===== src/rtl/seq_restoring_divider.sv =====
// Iterative unsigned restoring divider: one quotient bit per clock, fixed WIDTH-cycle latency.
// Results satisfy dividend == quotient*divisor + remainder; divisor==0 is flagged, not special-cased.
module seq_restoring_divider #(
  parameter int WIDTH = 64
) (
  input  logic             clk,
  input  logic             rst_n,
  input  logic             start,
  input  logic [WIDTH-1:0] dividend,
  input  logic [WIDTH-1:0] divisor,
  output logic             busy,
  output logic             done,
  output logic [WIDTH-1:0] quotient,
  output logic [WIDTH-1:0] remainder,
  output logic             div_by_zero
);

  // state    | meaning
  // S_IDLE   | waiting for start
  // S_RUN    | one restoring step per cycle, counter WIDTH-1 down to 0
  // S_FINISH | results just written, done high; start accepted here too
  typedef enum logic [1:0] {
    S_IDLE   = 2'd0,
    S_RUN    = 2'd1,
    S_FINISH = 2'd2
  } state_t;

  localparam int CW = $clog2(WIDTH);

  state_t           r_state;
  state_t           w_state_nx;
  logic [WIDTH-1:0] r_q;
  logic [WIDTH-1:0] r_d;
  logic [WIDTH:0]   r_r;
  logic [CW-1:0]    r_cnt;
  logic             r_dbz_pend;

  logic             w_accept;
  logic             w_last;
  logic [WIDTH:0]   w_r_sh;
  logic [WIDTH:0]   w_t;
  logic             w_fits;
  logic [WIDTH:0]   w_r_nx;
  logic [WIDTH-1:0] w_q_nx;

  assign w_accept = start && (r_state != S_RUN);
  assign w_last   = (r_state == S_RUN) && (r_cnt == '0);

  // Restoring step: trial-subtract the divisor, keep the difference only if non-negative.
  assign w_r_sh = {r_r[WIDTH-1:0], r_q[WIDTH-1]};
  assign w_t    = w_r_sh - {1'b0, r_d};
  assign w_fits = ~w_t[WIDTH];
  assign w_r_nx = w_fits ? w_t : w_r_sh;
  assign w_q_nx = {r_q[WIDTH-2:0], w_fits};

  always_ff @(posedge clk or negedge rst_n) begin
    if (!rst_n) r_state <= S_IDLE;
    else        r_state <= w_state_nx;
  end

  always_comb begin
    w_state_nx = r_state;
    case (r_state)
      S_IDLE:   if (start) w_state_nx = S_RUN;
      S_RUN:    if (w_last) w_state_nx = S_FINISH;
      S_FINISH: w_state_nx = start ? S_RUN : S_IDLE;
      default:  w_state_nx = S_IDLE;
    endcase
  end

  always_comb begin
    busy = (r_state == S_RUN);
    done = (r_state == S_FINISH);
  end

  always_ff @(posedge clk or negedge rst_n) begin
    if (!rst_n) begin
      r_q         <= '0;
      r_d         <= '0;
      r_r         <= '0;
      r_cnt       <= '0;
      r_dbz_pend  <= 1'b0;
      quotient    <= '0;
      remainder   <= '0;
      div_by_zero <= 1'b0;
    end else if (w_accept) begin
      r_q        <= dividend;
      r_d        <= divisor;
      r_r        <= '0;
      r_cnt      <= CW'(WIDTH - 1);
      r_dbz_pend <= (divisor == '0);
    end else if (r_state == S_RUN) begin
      r_q <= w_q_nx;
      r_r <= w_r_nx;
      if (w_last) begin
        // Publish the final step's values directly so results land on the same edge.
        quotient    <= w_q_nx;
        remainder   <= w_r_nx[WIDTH-1:0];
        div_by_zero <= r_dbz_pend;
      end else begin
        r_cnt <= r_cnt - 1'b1;
      end
    end
  end

endmodule

===== config.mk =====
export PLATFORM = asap7
export DESIGN_NAME = seq_restoring_divider
export DESIGN_NICKNAME = d
export VERILOG_FILES = /design/src/rtl/seq_restoring_divider.sv
export SDC_FILE = /design/constraint.sdc
export NUM_CORES = 1
export LEC_CHECK = 0
export ABC_AREA = 1
export BUFFER_PORTS_ARGS = -buffer_cell BUFx2_ASAP7_75t_R
export CORE_UTILIZATION = 55
export CORNER = TC
export CTS_CLUSTER_DIAMETER = 25
export CTS_CLUSTER_SIZE = 20
export DETAILED_ROUTE_END_ITERATION = 6
export PLACE_DENSITY = 0.91
export SLEW_MARGIN = 10
export SYNTH_ARGS = -nofsm -noshare
export SYNTH_HDL_FRONTEND = slang
export SYNTH_SLANG_ARGS = --single-unit
export TNS_END_PERCENT = 1

===== constraint.sdc =====
# times in ps, capacitances in fF
create_clock -name clk -period 400 [get_ports clk]
set_clock_uncertainty 15 [all_clocks]
set_input_delay 20 -clock clk [delete_from_list [all_inputs] [get_ports clk]]
set_output_delay 20 -clock clk [all_outputs]
set_load 2 [all_outputs]

-- Word-level counts from Yosys, hierarchy flattened
Index checks and enable logic that the tools add are counted.
- bits in registers: 330
- input bits: 131
- output and inout port bits: 131
- add/subtract/negate cells: 2
- equal/unequal tests: 6
- multiplexer cells: 12
- bitwise operators: 2
- reduce and logical (&&, ||, !) cells: 9
- operator list (operator ; count):
    $mux W64 ; 5
    $sub A65 B64 Y65 ; 1
    $logic_not A64 Y1 ; 1
    $mux W6 ; 3
    $logic_not A6 Y1 ; 1
    $pmux W2 S3 ; 1
    $sub A6 B1 Y6 const B ; 1
    $mux W2 ; 2
    $ne A2 B1 Y1 const B ; 2
    $ne A2 B2 Y1 const B ; 2
    $reduce_and A2 Y1 ; 2
    $reduce_and A3 Y1 ; 1
    $eq A2 B1 Y1 const B ; 1
    $eq A2 B2 Y1 const B ; 1
    $logic_and A1 B1 Y1 ; 2
    $logic_not A2 Y1 ; 1
    $not A1 Y1 ; 2
    $reduce_bool A2 Y1 ; 1
    $mux W1 ; 1

-- Logic depth before layout (Yosys ltp)
Gate-level depths: netlist of run 1.
- word-level depth: 5
- mapped depth: 17
- gate-level depth less buffers: 15

-- Worst setup path before layout of run 1
OpenSTA, ideal clock, no wires.
- path type: register -> register
- start: register r_q[63]
- end: register r_r[3]
- setup time: 28.3 ps
- data arrival time: 417.2 ps
- required time: 356.7 ps
- path slack: -60.5 ps
- cell stages (with the launch flop): 16
- path buffers: 2
- period minus slack after synthesis: 460.5 ps
- cells stage by stage: DFFASRHQNx1 BUFx2 NAND2x1 INVx1 FAx1 OAI21x1 AOI21x1 NAND2x1 AOI21x1 OAI21x1 AOI21x1 NOR3x2 BUFx12f OAI21x1 OAI21x1 OAI21x1
- cells in the longest elaborated chain, start to end: 4
- RTL lines (what ; line ; text):
    from (decl) ; 32 ; logic [WIDTH-1:0] r_q;
    from (signal assigned) ; 87 ; r_q <= dividend;
    from (signal assigned) ; 93 ; r_q <= w_q_nx;
    $sub A65 B64 Y65 ; 51 ; assign w_t = w_r_sh - {1'b0, r_d};
    $mux W64 ; 53 ; assign w_r_nx = w_fits ? w_t : w_r_sh;
    $mux W64 ; 92 ; end else if (r_state == S_RUN) begin
    $mux W64 ; 86 ; end else if (w_accept) begin
    to (signal assigned) ; 94 ; r_r <= w_r_nx;
    to (decl) ; 34 ; logic [WIDTH:0] r_r;
No other way between the ends. The select of a mux whose other input is x is not followed.
A chain may end at the register's enable or synchronous reset.

-- Worst setup path after layout of run 1
- start: register r_d[0]
- end: register r_r[50]
- cells in the longest elaborated chain, start to end: 4
- RTL lines (what ; line ; text):
    from (decl) ; 33 ; logic [WIDTH-1:0] r_d;
    from (signal assigned) ; 88 ; r_d <= divisor;
    $sub A65 B64 Y65 ; 51 ;
    $mux W64 ; 53 ;
    $mux W64 ; 92 ;
    $mux W64 ; 86 ;
No other way between the ends. The select of a mux whose other input is x is not followed.

==> results of run 1 <==
metrics by stage:
step / util, % / TNS (ps)
detailed placement: 66.4 / -4041
CTS: 74.6 / -4072
global placement: 66.4 / -2740
finish: 74.6 / -5417
global route: 74.6 / -6446
floorplan: - / -7330
metal layers:
metal | part of all wire [%] | vias to the layer above
M1 | - | 11200
M2 | 26 | 16500
M3 | 51 | 3720
M4 | 17 | 572
M5 | 5.4 | 24
M6 | 0.12 | 2
M7 | 0.037 | -
cell families after synthesis:
group / after synthesis
AOI/OAI and AO/OA: 826
other: 1
buffers and inverters: 551
adders and majority gates: 2
DFF: 330
xor gates and xnor gates: 153
and+or+nand+nor: 765
layout make-up:
type / count / share of cell area (%)
Tap cell: 184 / 1.16
Clock inverter: 2 / 0.113
Sequential cell: 330 / 27.0
Multi-Input combinational cell: 1746 / 40.3
Inverter: 439 / 4.21
Timing Repair Buffer: 1321 / 22.8
Clock buffer: 20 / 1.29
Tie cell: 330 / 3.12
cell usage in the layout (no fill, tap or decap), types with 7 or more instances in the layout:
cell type,instances
NAND3x1,9
NOR2x2,8
XNOR2x2,57
AND3x1,20
BUFx2,868
AO32x1,43
INVx2,10
BUFx3,423
AO21x1,185
BUFx16f,17
BUFx10,7
OA21x2,10
NOR2x1,370
BUFx6f,18
NAND2x2,17
OR4x1,12
AND2x2,30
AO22x1,22
XOR2x2,93
INVx1,426
AO221x1,14
NAND2x1,265
DFFASRHQNx1,330
AOI21x1,212
TIEHIx1,330
OAI21x1,337
OR3x1,20
tightest hold or removal path, stage by stage:
cell and delay (ps):
BUFx2 13, BUFx2 15, BUFx2 15, BUFx2 16
BUFx8 23, BUFx6f 40
worst paths after layout:
check / cells past startpoint / to / slack, ps
setup / recovery: 17 / r_r[50] / -55
hold / removal: 6 / r_q[21] / -3
setup reg to reg: 17 / r_r[50] / -55
hold reg to reg: 2 / quotient[2] / 53
max in group asynchronous: 7 / r_d[38] / 268
min in group clk: 6 / r_d[8] / 0.7
registers in the layout, summed over array words and instances (netlist names):
register and flops:
r_dbz_pend 1, quotient 64, remainder 64, r_cnt 6, div_by_zero 1, r_d 64
r_q 64, r_state 2, r_r 64
timing repair:
item	CTS	global route
hold endpoints to repair	404	0
gates resized for setup	6	6
endpoints found under the setup margin	130	130
gates cloned	1	0
hold buffers	608	0
pin swaps	16	42
==> metrics.cfg, run 1 <==
[yosys]
synth_fa_ha_area_share_pct = 0.0977
synth_commonest_cells = INVx1, NOR2x1, OAI21x1
synth.distinct_cells = 38
synthCells = 2628
yosysTopAreaCell = DFFASRHQNx1
ys_ff_latch = 330
synth.area.top_cells = DFFASRHQNx1, OAI21x1, NOR2x1
synth_warnings = 1
synth_seq_area_share_pct = 36.5
synth_comb_area_leader = compound AO/OA/AOI/OAI gates
ys.flop_type = DFFASRHQNx1
netlist.area_leader.share_pct = 36.5
avgSynthCellArea_sq_um = 0.131
synth-xor-area-share_pct = 7.16
synthSimpleGateAreaFrac_pct = 20.4
synth.most_common_cell = INVx1
async_flop_share_pct = 100
syn_area_sq_um = 343
synth-compound-area-share_pct = 26.7

[sta]
post-route-period-util_pct = 114
grt_setup_unrepaired = yes
setup_violations = 130
worst_pin_slew_ps = 235
hold_viol = 1
worst_slack_ps = -54.8
period_needed_ps = 455
final_max_slew_viol_count = 0
hold_slack_ps = -2.86
relSlewSlack_pct = 26.7
fmax_ghz = 2.20

[place]
placed_cell_area_sq_um = 411
place_inst = 3741
post-place-ws_ps = -42.2
dp_hpwl_mm = 6.54
gp_congestion = 0.659
portBuffers = 261

[critical_path]
path_delay_family = buffers and inverters
cp_common_cell = OAI21x1
critPathArrivalTime_ps = 506
path_buf_inv = 5
max_stage_delay_ps = 63
cp.required_ps = 451
endpoint_kind = flip-flop
crit_fanout = 23
startpoint = r_d[0]
worstSetupPathType = flip-flop to flip-flop
cp_slowest_cell = DFFASRHQNx1
rr_startpoint = r_d[0]
cp-start-kind = flip-flop
crit_chain = INVx1 -> NAND2x1 -> INVx1 -> FAx1 -> BUFx3 -> INVx2 -> NOR2x1 -> OAI21x1 -> OAI21x1 -> NAND2x1 -> AOI21x1 -> OAI21x1 -> NAND3x1 -> NAND2x2 -> BUFx10 -> OAI21x1 -> OAI21x1

[floorplanning]
start_util_pct = 55.4
dieArea_sq_um = 728
row_count = 92
dieWidth_um = 27.0
coreArea_sq_um = 620
pin_count = 262
die_y_um = 27.0

[routing]
wl_m4_mm = 1.85
ant_nets = 0
routed_wl_mm = 10.8
first_iter_violations = 895
vias_per_cell = 7.32
drt-m2-wl_mm = 2.86
drc_errors = 0
m3_length_mm = 5.50
wire_per_inst_um = 2.47
route.vias.total = 32000
drt_pass1_iterations = 4

[outcome]
violations = hold timing, setup timing
outcome = finished, violations left

[cells_and_area]
diodes = 0
filler_cell_count = 2290
multi_input_area_sq_um = 186
nets = 4320
layout.cells.non_filler = 4372
area_growth_pct = 34.8
finish.instance_area_sq_um = 463
regArea_sq_um = 125
drive_gt1_share_pct = 37.7

[clock_network]
post-cts-setup-buffer-count = 0
clk_pin_slew_ps = 19
cts_tree = built
clk_latency_ps = 98
numCtsBuffers = 20
cts-root-buf = BUFx8
clock_path_buffers = 3
htreeDepth = 1
clock-sinks = 330

[worst_hold_path]
hold_class = primary input to async pin

[global_routing]
grt_pass1_vias = 29500
m4_usage_pct = 5.33
grt_most_used_layer = M3
gr-usage-m3_pct = 38.0
use_m2_pct = 36.9
grt_max_degree = 103
grt_pass1_wl_mm = 16.3
grt.overflow.total = 0
grt_use_total_pct = 17.5

[flow_run]
max_cap_violations = 0

Power of run 1 is left out: the tool's default activity adds up to more than one toggle a clock period on the data nets, which glitch-free logic cannot reach.
==> run 2, diff against run 1 <==
--- a/config.mk
+++ b/config.mk
@@ -5,14 +5,14 @@
 export SDC_FILE = /design/constraint.sdc
 export NUM_CORES = 1
 export LEC_CHECK = 0
-export ABC_AREA = 1
 export BUFFER_PORTS_ARGS = -buffer_cell BUFx2_ASAP7_75t_R
 export CORE_UTILIZATION = 55
 export CORNER = TC
 export CTS_CLUSTER_DIAMETER = 25
 export CTS_CLUSTER_SIZE = 20
 export DETAILED_ROUTE_END_ITERATION = 6
-export PLACE_DENSITY = 0.91
+export PLACE_DENSITY = 0.88
+export SKIP_CTS_REPAIR_TIMING = 1
 export SLEW_MARGIN = 10
 export SYNTH_ARGS = -nofsm -noshare
 export SYNTH_HDL_FRONTEND = slang
==> constraint.sdc (replaced) <==
# times in ps, capacitances in fF
create_clock -name clk -period 550 [get_ports clk]
set_clock_uncertainty 15 [all_clocks]
set_input_delay 27.5 -clock clk [delete_from_list [all_inputs] [get_ports clk]]
set_output_delay 27.5 -clock clk [all_outputs]
set_load 2 [all_outputs]
==> metrics.cfg, run 2 <==
[routing]
vias_per_cell = 7.92
route.vias.total = 27200
drc_errors = 0
routed_wl_mm = 9.05
first_iter_violations = 775
ant_nets = 0
wire_per_inst_um = 2.63
drt_pass1_iterations = 4

[yosys]
synth_warnings = 1
synth.distinct_cells = 51
netlist.area_leader.share_pct = 40.0
synth_seq_area_share_pct = 40.0
ys_ff_latch = 330
async_flop_share_pct = 100
ys.flop_type = DFFASRHQNx1
synthCells = 2254
synth_commonest_cells = DFFASRHQNx1, INVx1, AO21x1
avgSynthCellArea_sq_um = 0.139
synth.most_common_cell = DFFASRHQNx1
syn_area_sq_um = 313
yosysTopAreaCell = DFFASRHQNx1
synth.area.top_cells = DFFASRHQNx1, AO21x1, AND2x2

[outcome]
outcome = completed

[place]
place_inst = 2948
portBuffers = 261
dp_hpwl_mm = 6.02
gp_congestion = 0.688
post-place-ws_ps = 16.2

[power]
ir_drop_mv = 4.38
power_density_nw_per_um2 = 11600
p_leak_nw = 296

[global_routing]
grt_pass1_vias = 22000
grt.overflow.total = 0
grt_use_total_pct = 14.0
grt_max_degree = 130
grt_pass1_wl_mm = 12.0

[sta]
period_needed_ps = 541
tns_ps = 0
relSlewSlack_pct = 2.17
post-route-period-util_pct = 98.3
hold_viol = 0
hold_slack_ps = 2.94
worst_pin_slew_ps = 313
fmax_ghz = 1.85
grt_setup_unrepaired = no
final_max_slew_viol_count = 0
worst_slack_ps = 9.48
setup_violations = 0

[clock_network]
clk_latency_ps = 99
cts-root-buf = BUFx8
clock-sinks = 330
clock_path_buffers = 3
clk_pin_slew_ps = 18
cts_tree = built
numCtsBuffers = 20
htreeDepth = 1

[cells_and_area]
area_growth_pct = 24.1
diodes = 0
nets = 3395
final_util_pct = 68.6
final_cell_mix = BUFx2, DFFASRHQNx1, TIEHIx1
mostFrequentLayoutCell = BUFx2
layout.cells.non_filler = 3439
drive_gt1_share_pct = 45.1

[floorplanning]
pin_count = 262
dieArea_sq_um = 668
row_count = 88
dieWidth_um = 25.8
die_y_um = 25.8
coreArea_sq_um = 566
start_util_pct = 55.3

[critical_path]
cp-start-kind = flip-flop
max_stage_delay_ps = 85
endpoint_kind = flip-flop
crit_chain = XNOR2x1 -> AND4x1 -> INVx1 -> OR4x1 -> AO21x2 -> NAND3x1 -> AND4x2 -> OA21x2 -> BUFx6f -> OA222x2 -> XNOR2x1 -> AO21x2
cp.required_ps = 611
crit_fanout = 16
critPathArrivalTime_ps = 601
cp_slowest_cell = DFFASRHQNx1
worstSetupPathType = flip-flop to flip-flop

[flow_run]
max_cap_violations = 0

[worst_hold_path]
hold_class = primary input to flip-flop

run 2: cell count changes in the layout (fill, tap and decap cells not counted), sizes merged, moves of 28 or more:
| cell | delta |
|---|---|
| AND2 | +199 |
| AND3 | +36 |
| AND4 | +28 |
| AO21 | +65 |
| AOI21 | -126 |
| BUF | -542 |
| INV | -185 |
| NAND2 | -94 |
| NOR2 | -345 |
| OA21 | +143 |
| OA211 | +113 |
| OAI21 | -317 |
| XNOR2 | +90 |
| XOR2 | -85 |
run 2: metrics by stage:
stage	cell area [sq um]	power (mW)
CTS	354	4.32
detailed placement	347	3.83
floorplan	327	3.45
finish	388	4.49
global route	388	4.60
global placement	347	3.79
run 2: critical path, delay by kind of cell, from the launching register on:
family / cells / cell delay, ps
buf+inv: 2 / 50
simple gates: 4 / 154
flops: 1 / 85
xor+xnor: 2 / 62
compound gates: 4 / 146
run 2: path summary, 6_finish.rpt:
check | start | end | slack [ps] | depth (start not counted)
max reg2reg | r_d[20] | remainder[53] | 9 | 12
min in group asynchronous | rst_n | remainder[8] | 11 | 6
max in group asynchronous | rst_n | quotient[61] | 327 | 8
min reg2reg | r_q[18] | r_q[19] | 43 | 1
max | r_d[20] | remainder[53] | 9 | 12
min | dividend[48] | r_q[48] | 3 | 7
run 2: cells by family after synthesis:
family	share of synthesized area, %
xor gates and xnor gates	8.33
DFF	40.0
AOI/OAI and AO/OA	26.4
other	0.0140
and+or+nand+nor	17.6
buffers and inverters	6.62
adders and majority gates	0.988
run 2: final cells by class:
class	instances	area [sq um]
clock buffer	20	5.98
clock inverter	2	0.700
fill	2374	178
inverter	254	11.2
multi-input combinational	1548	167
sequential	330	125
tap	176	5.13
tie	330	14.4
timing repair buffer	779	58.6
run 2: per-layer routing:
layer | wire [um] | GRT usage [%]
M3 | 4460 | 27.8
M7 | 0 | 0
M5 | 359 | 3.86
M6 | 6 | 0
M2 | 2530 | 31.9
M4 | 1690 | 5.39
run 2: power breakdown:
group	internal [mW]	switching, mW
sequential	0.865	0.241
clock	0.237	0.257
combinational	1.50	1.40
Note: power is estimated with default switching activity, not from simulation.
==> run 3, diff against run 2 <==
--- a/config.mk
+++ b/config.mk
@@ -5,13 +5,14 @@
 export SDC_FILE = /design/constraint.sdc
 export NUM_CORES = 1
 export LEC_CHECK = 0
-export BUFFER_PORTS_ARGS = -buffer_cell BUFx2_ASAP7_75t_R
 export CORE_UTILIZATION = 55
 export CORNER = TC
+export CTS_BUF_LIST = BUFx8_ASAP7_75t_R
 export CTS_CLUSTER_DIAMETER = 25
 export CTS_CLUSTER_SIZE = 20
 export DETAILED_ROUTE_END_ITERATION = 6
-export PLACE_DENSITY = 0.88
+export DONT_BUFFER_PORTS = 1
+export PLACE_DENSITY = 0.84
 export SKIP_CTS_REPAIR_TIMING = 1
 export SLEW_MARGIN = 10
 export SYNTH_ARGS = -nofsm -noshare
==> metrics.cfg, run 3 (synthesis gave the netlist of run 2 again) <==
[cells_and_area]
final_cell_mix = BUFx2, DFFASRHQNx1, TIEHIx1
area_growth_pct = 19.2
diodes = 0
mostFrequentLayoutCell = BUFx2
nets = 3212
filler_cell_count = 2549
drive_gt1_share_pct = 41.9

[floorplanning]
dieWidth_um = 25.8
pin_count = 262
start_util_pct = 55.3
die_y_um = 25.8
coreArea_sq_um = 566
dieArea_sq_um = 668
row_count = 88

[power]
ir_drop_mv = 4.12
p_leak_nw = 275
power_density_nw_per_um2 = 11900

[clock_network]
cts-root-buf = BUFx8
clock-sinks = 330
numCtsBuffers = 20
clk_pin_slew_ps = 24
cts_tree = built
htreeDepth = 1
clk_latency_ps = 89
clock_path_buffers = 3

[global_routing]
grt_pass1_vias = 20400
grt_pass1_wl_mm = 11.7
grt_use_total_pct = 13.8
grt.overflow.total = 0
grt_max_degree = 174

[sta]
period_needed_ps = 542
post-route-period-util_pct = 98.5
hold_viol = 15
setup_violations = 0
tns_ps = 0
worst_pin_slew_ps = 287
relSlewSlack_pct = 10.2
grt_setup_unrepaired = no
fmax_ghz = 1.85
final_max_slew_viol_count = 0
worst_slack_ps = 8.33
hold_slack_ps = -35.4

[routing]
wire_per_inst_um = 2.73
drc_errors = 0
route.vias.total = 26500
ant_nets = 0
first_iter_violations = 920
routed_wl_mm = 8.88
drt_pass1_iterations = 6
vias_per_cell = 8.13

[outcome]
violations = hold timing
outcome = finished, violations left

[critical_path]
critPathArrivalTime_ps = 610
cp.required_ps = 619
worstSetupPathType = flip-flop to flip-flop
crit_fanout = 28
cp-start-kind = flip-flop
endpoint_kind = flip-flop

[worst_hold_path]
hold_class = primary input to flip-flop

[flow_run]
max_cap_violations = 0

[place]
post-place-ws_ps = 13.0
portBuffers = 0
gp_congestion = 0.655
dp_hpwl_mm = 5.90

run 3: cell types whose count changed in the layout (fill, tap and decap cells not counted), sizes merged:
cell,previous run,this run
BUF,799,618
CKINVDC,1,0
NOR3,6,5
run 3: worst max-delay path, stage by stage, from the launching register on:
cell and delay [ps]:
DFFASRHQNx1 78, XNOR2x1 38, AND4x1 42, INVx1 17, OR4x1 43, AO21x2 33
NAND3x1 22, AND4x2 50, NOR3x2 58, BUFx6f 43, OA21x2 29, XNOR2x1 23
AO32x1 35
run 3: worst paths after layout:
kind	from	endpoint	slack (ps)	cells past startpoint
setup / recovery	r_r[19]	r_r[20]	8	12
hold / removal	divisor[18]	r_d[18]	-35	3
setup reg to reg	r_r[19]	r_r[20]	8	12
hold reg to reg	r_r[1]	r_r[1]	43	1
max in group asynchronous	rst_n	r_q[38]	353	8
min in group asynchronous	rst_n	r_r[28]	9	6
run 3: final cells by class:
cell class / count / area, sq um / share of cell area [%]
Multi-Input combinational cell: 1547 / 167 / 44.8
Clock buffer: 21 / 3.67 / 0.986
Timing Repair Buffer: 597 / 46.2 / 12.4
Clock inverter: 1 / 0.146 / 0.0391
Inverter: 254 / 11.2 / 3.00
Tie cell: 330 / 14.4 / 3.87
Sequential cell: 330 / 125 / 33.6
Tap cell: 176 / 5.13 / 1.38
run 3: per-layer routing:
| metal | global-route usage, % | wire [um] | up-vias |
|---|---|---|---|
| M7 | 0 | 0 | - |
| M6 | 0 | 12 | 0 |
| M5 | 3.23 | 257 | 8 |
| M4 | 6.72 | 1710 | 300 |
| M3 | 26.9 | 4400 | 2978 |
| M2 | 31.1 | 2500 | 14200 |
| M1 | - | - | 8964 |
run 3: power breakdown:
group          internal [mW]  total, mW  switching, mW
sequential             0.862       1.10          0.236
clock                  0.133      0.358          0.225
combinational           1.56       2.97           1.42
run 3: through the flow:
stage	cell area (sq um)	cells	hold slack [ps]	total power [mW]	utilization, %
after detailed placement	328	2689	-7.41	3.80	58.0
after CTS	332	2711	-105	4.15	58.7
after global placement	328	2689	-7.40	3.76	58.0
after floorplan	327	2583	-8.66	3.45	-
after global routing	373	3256	-38.9	4.54	65.9
final	373	3256	-35.4	4.43	65.9
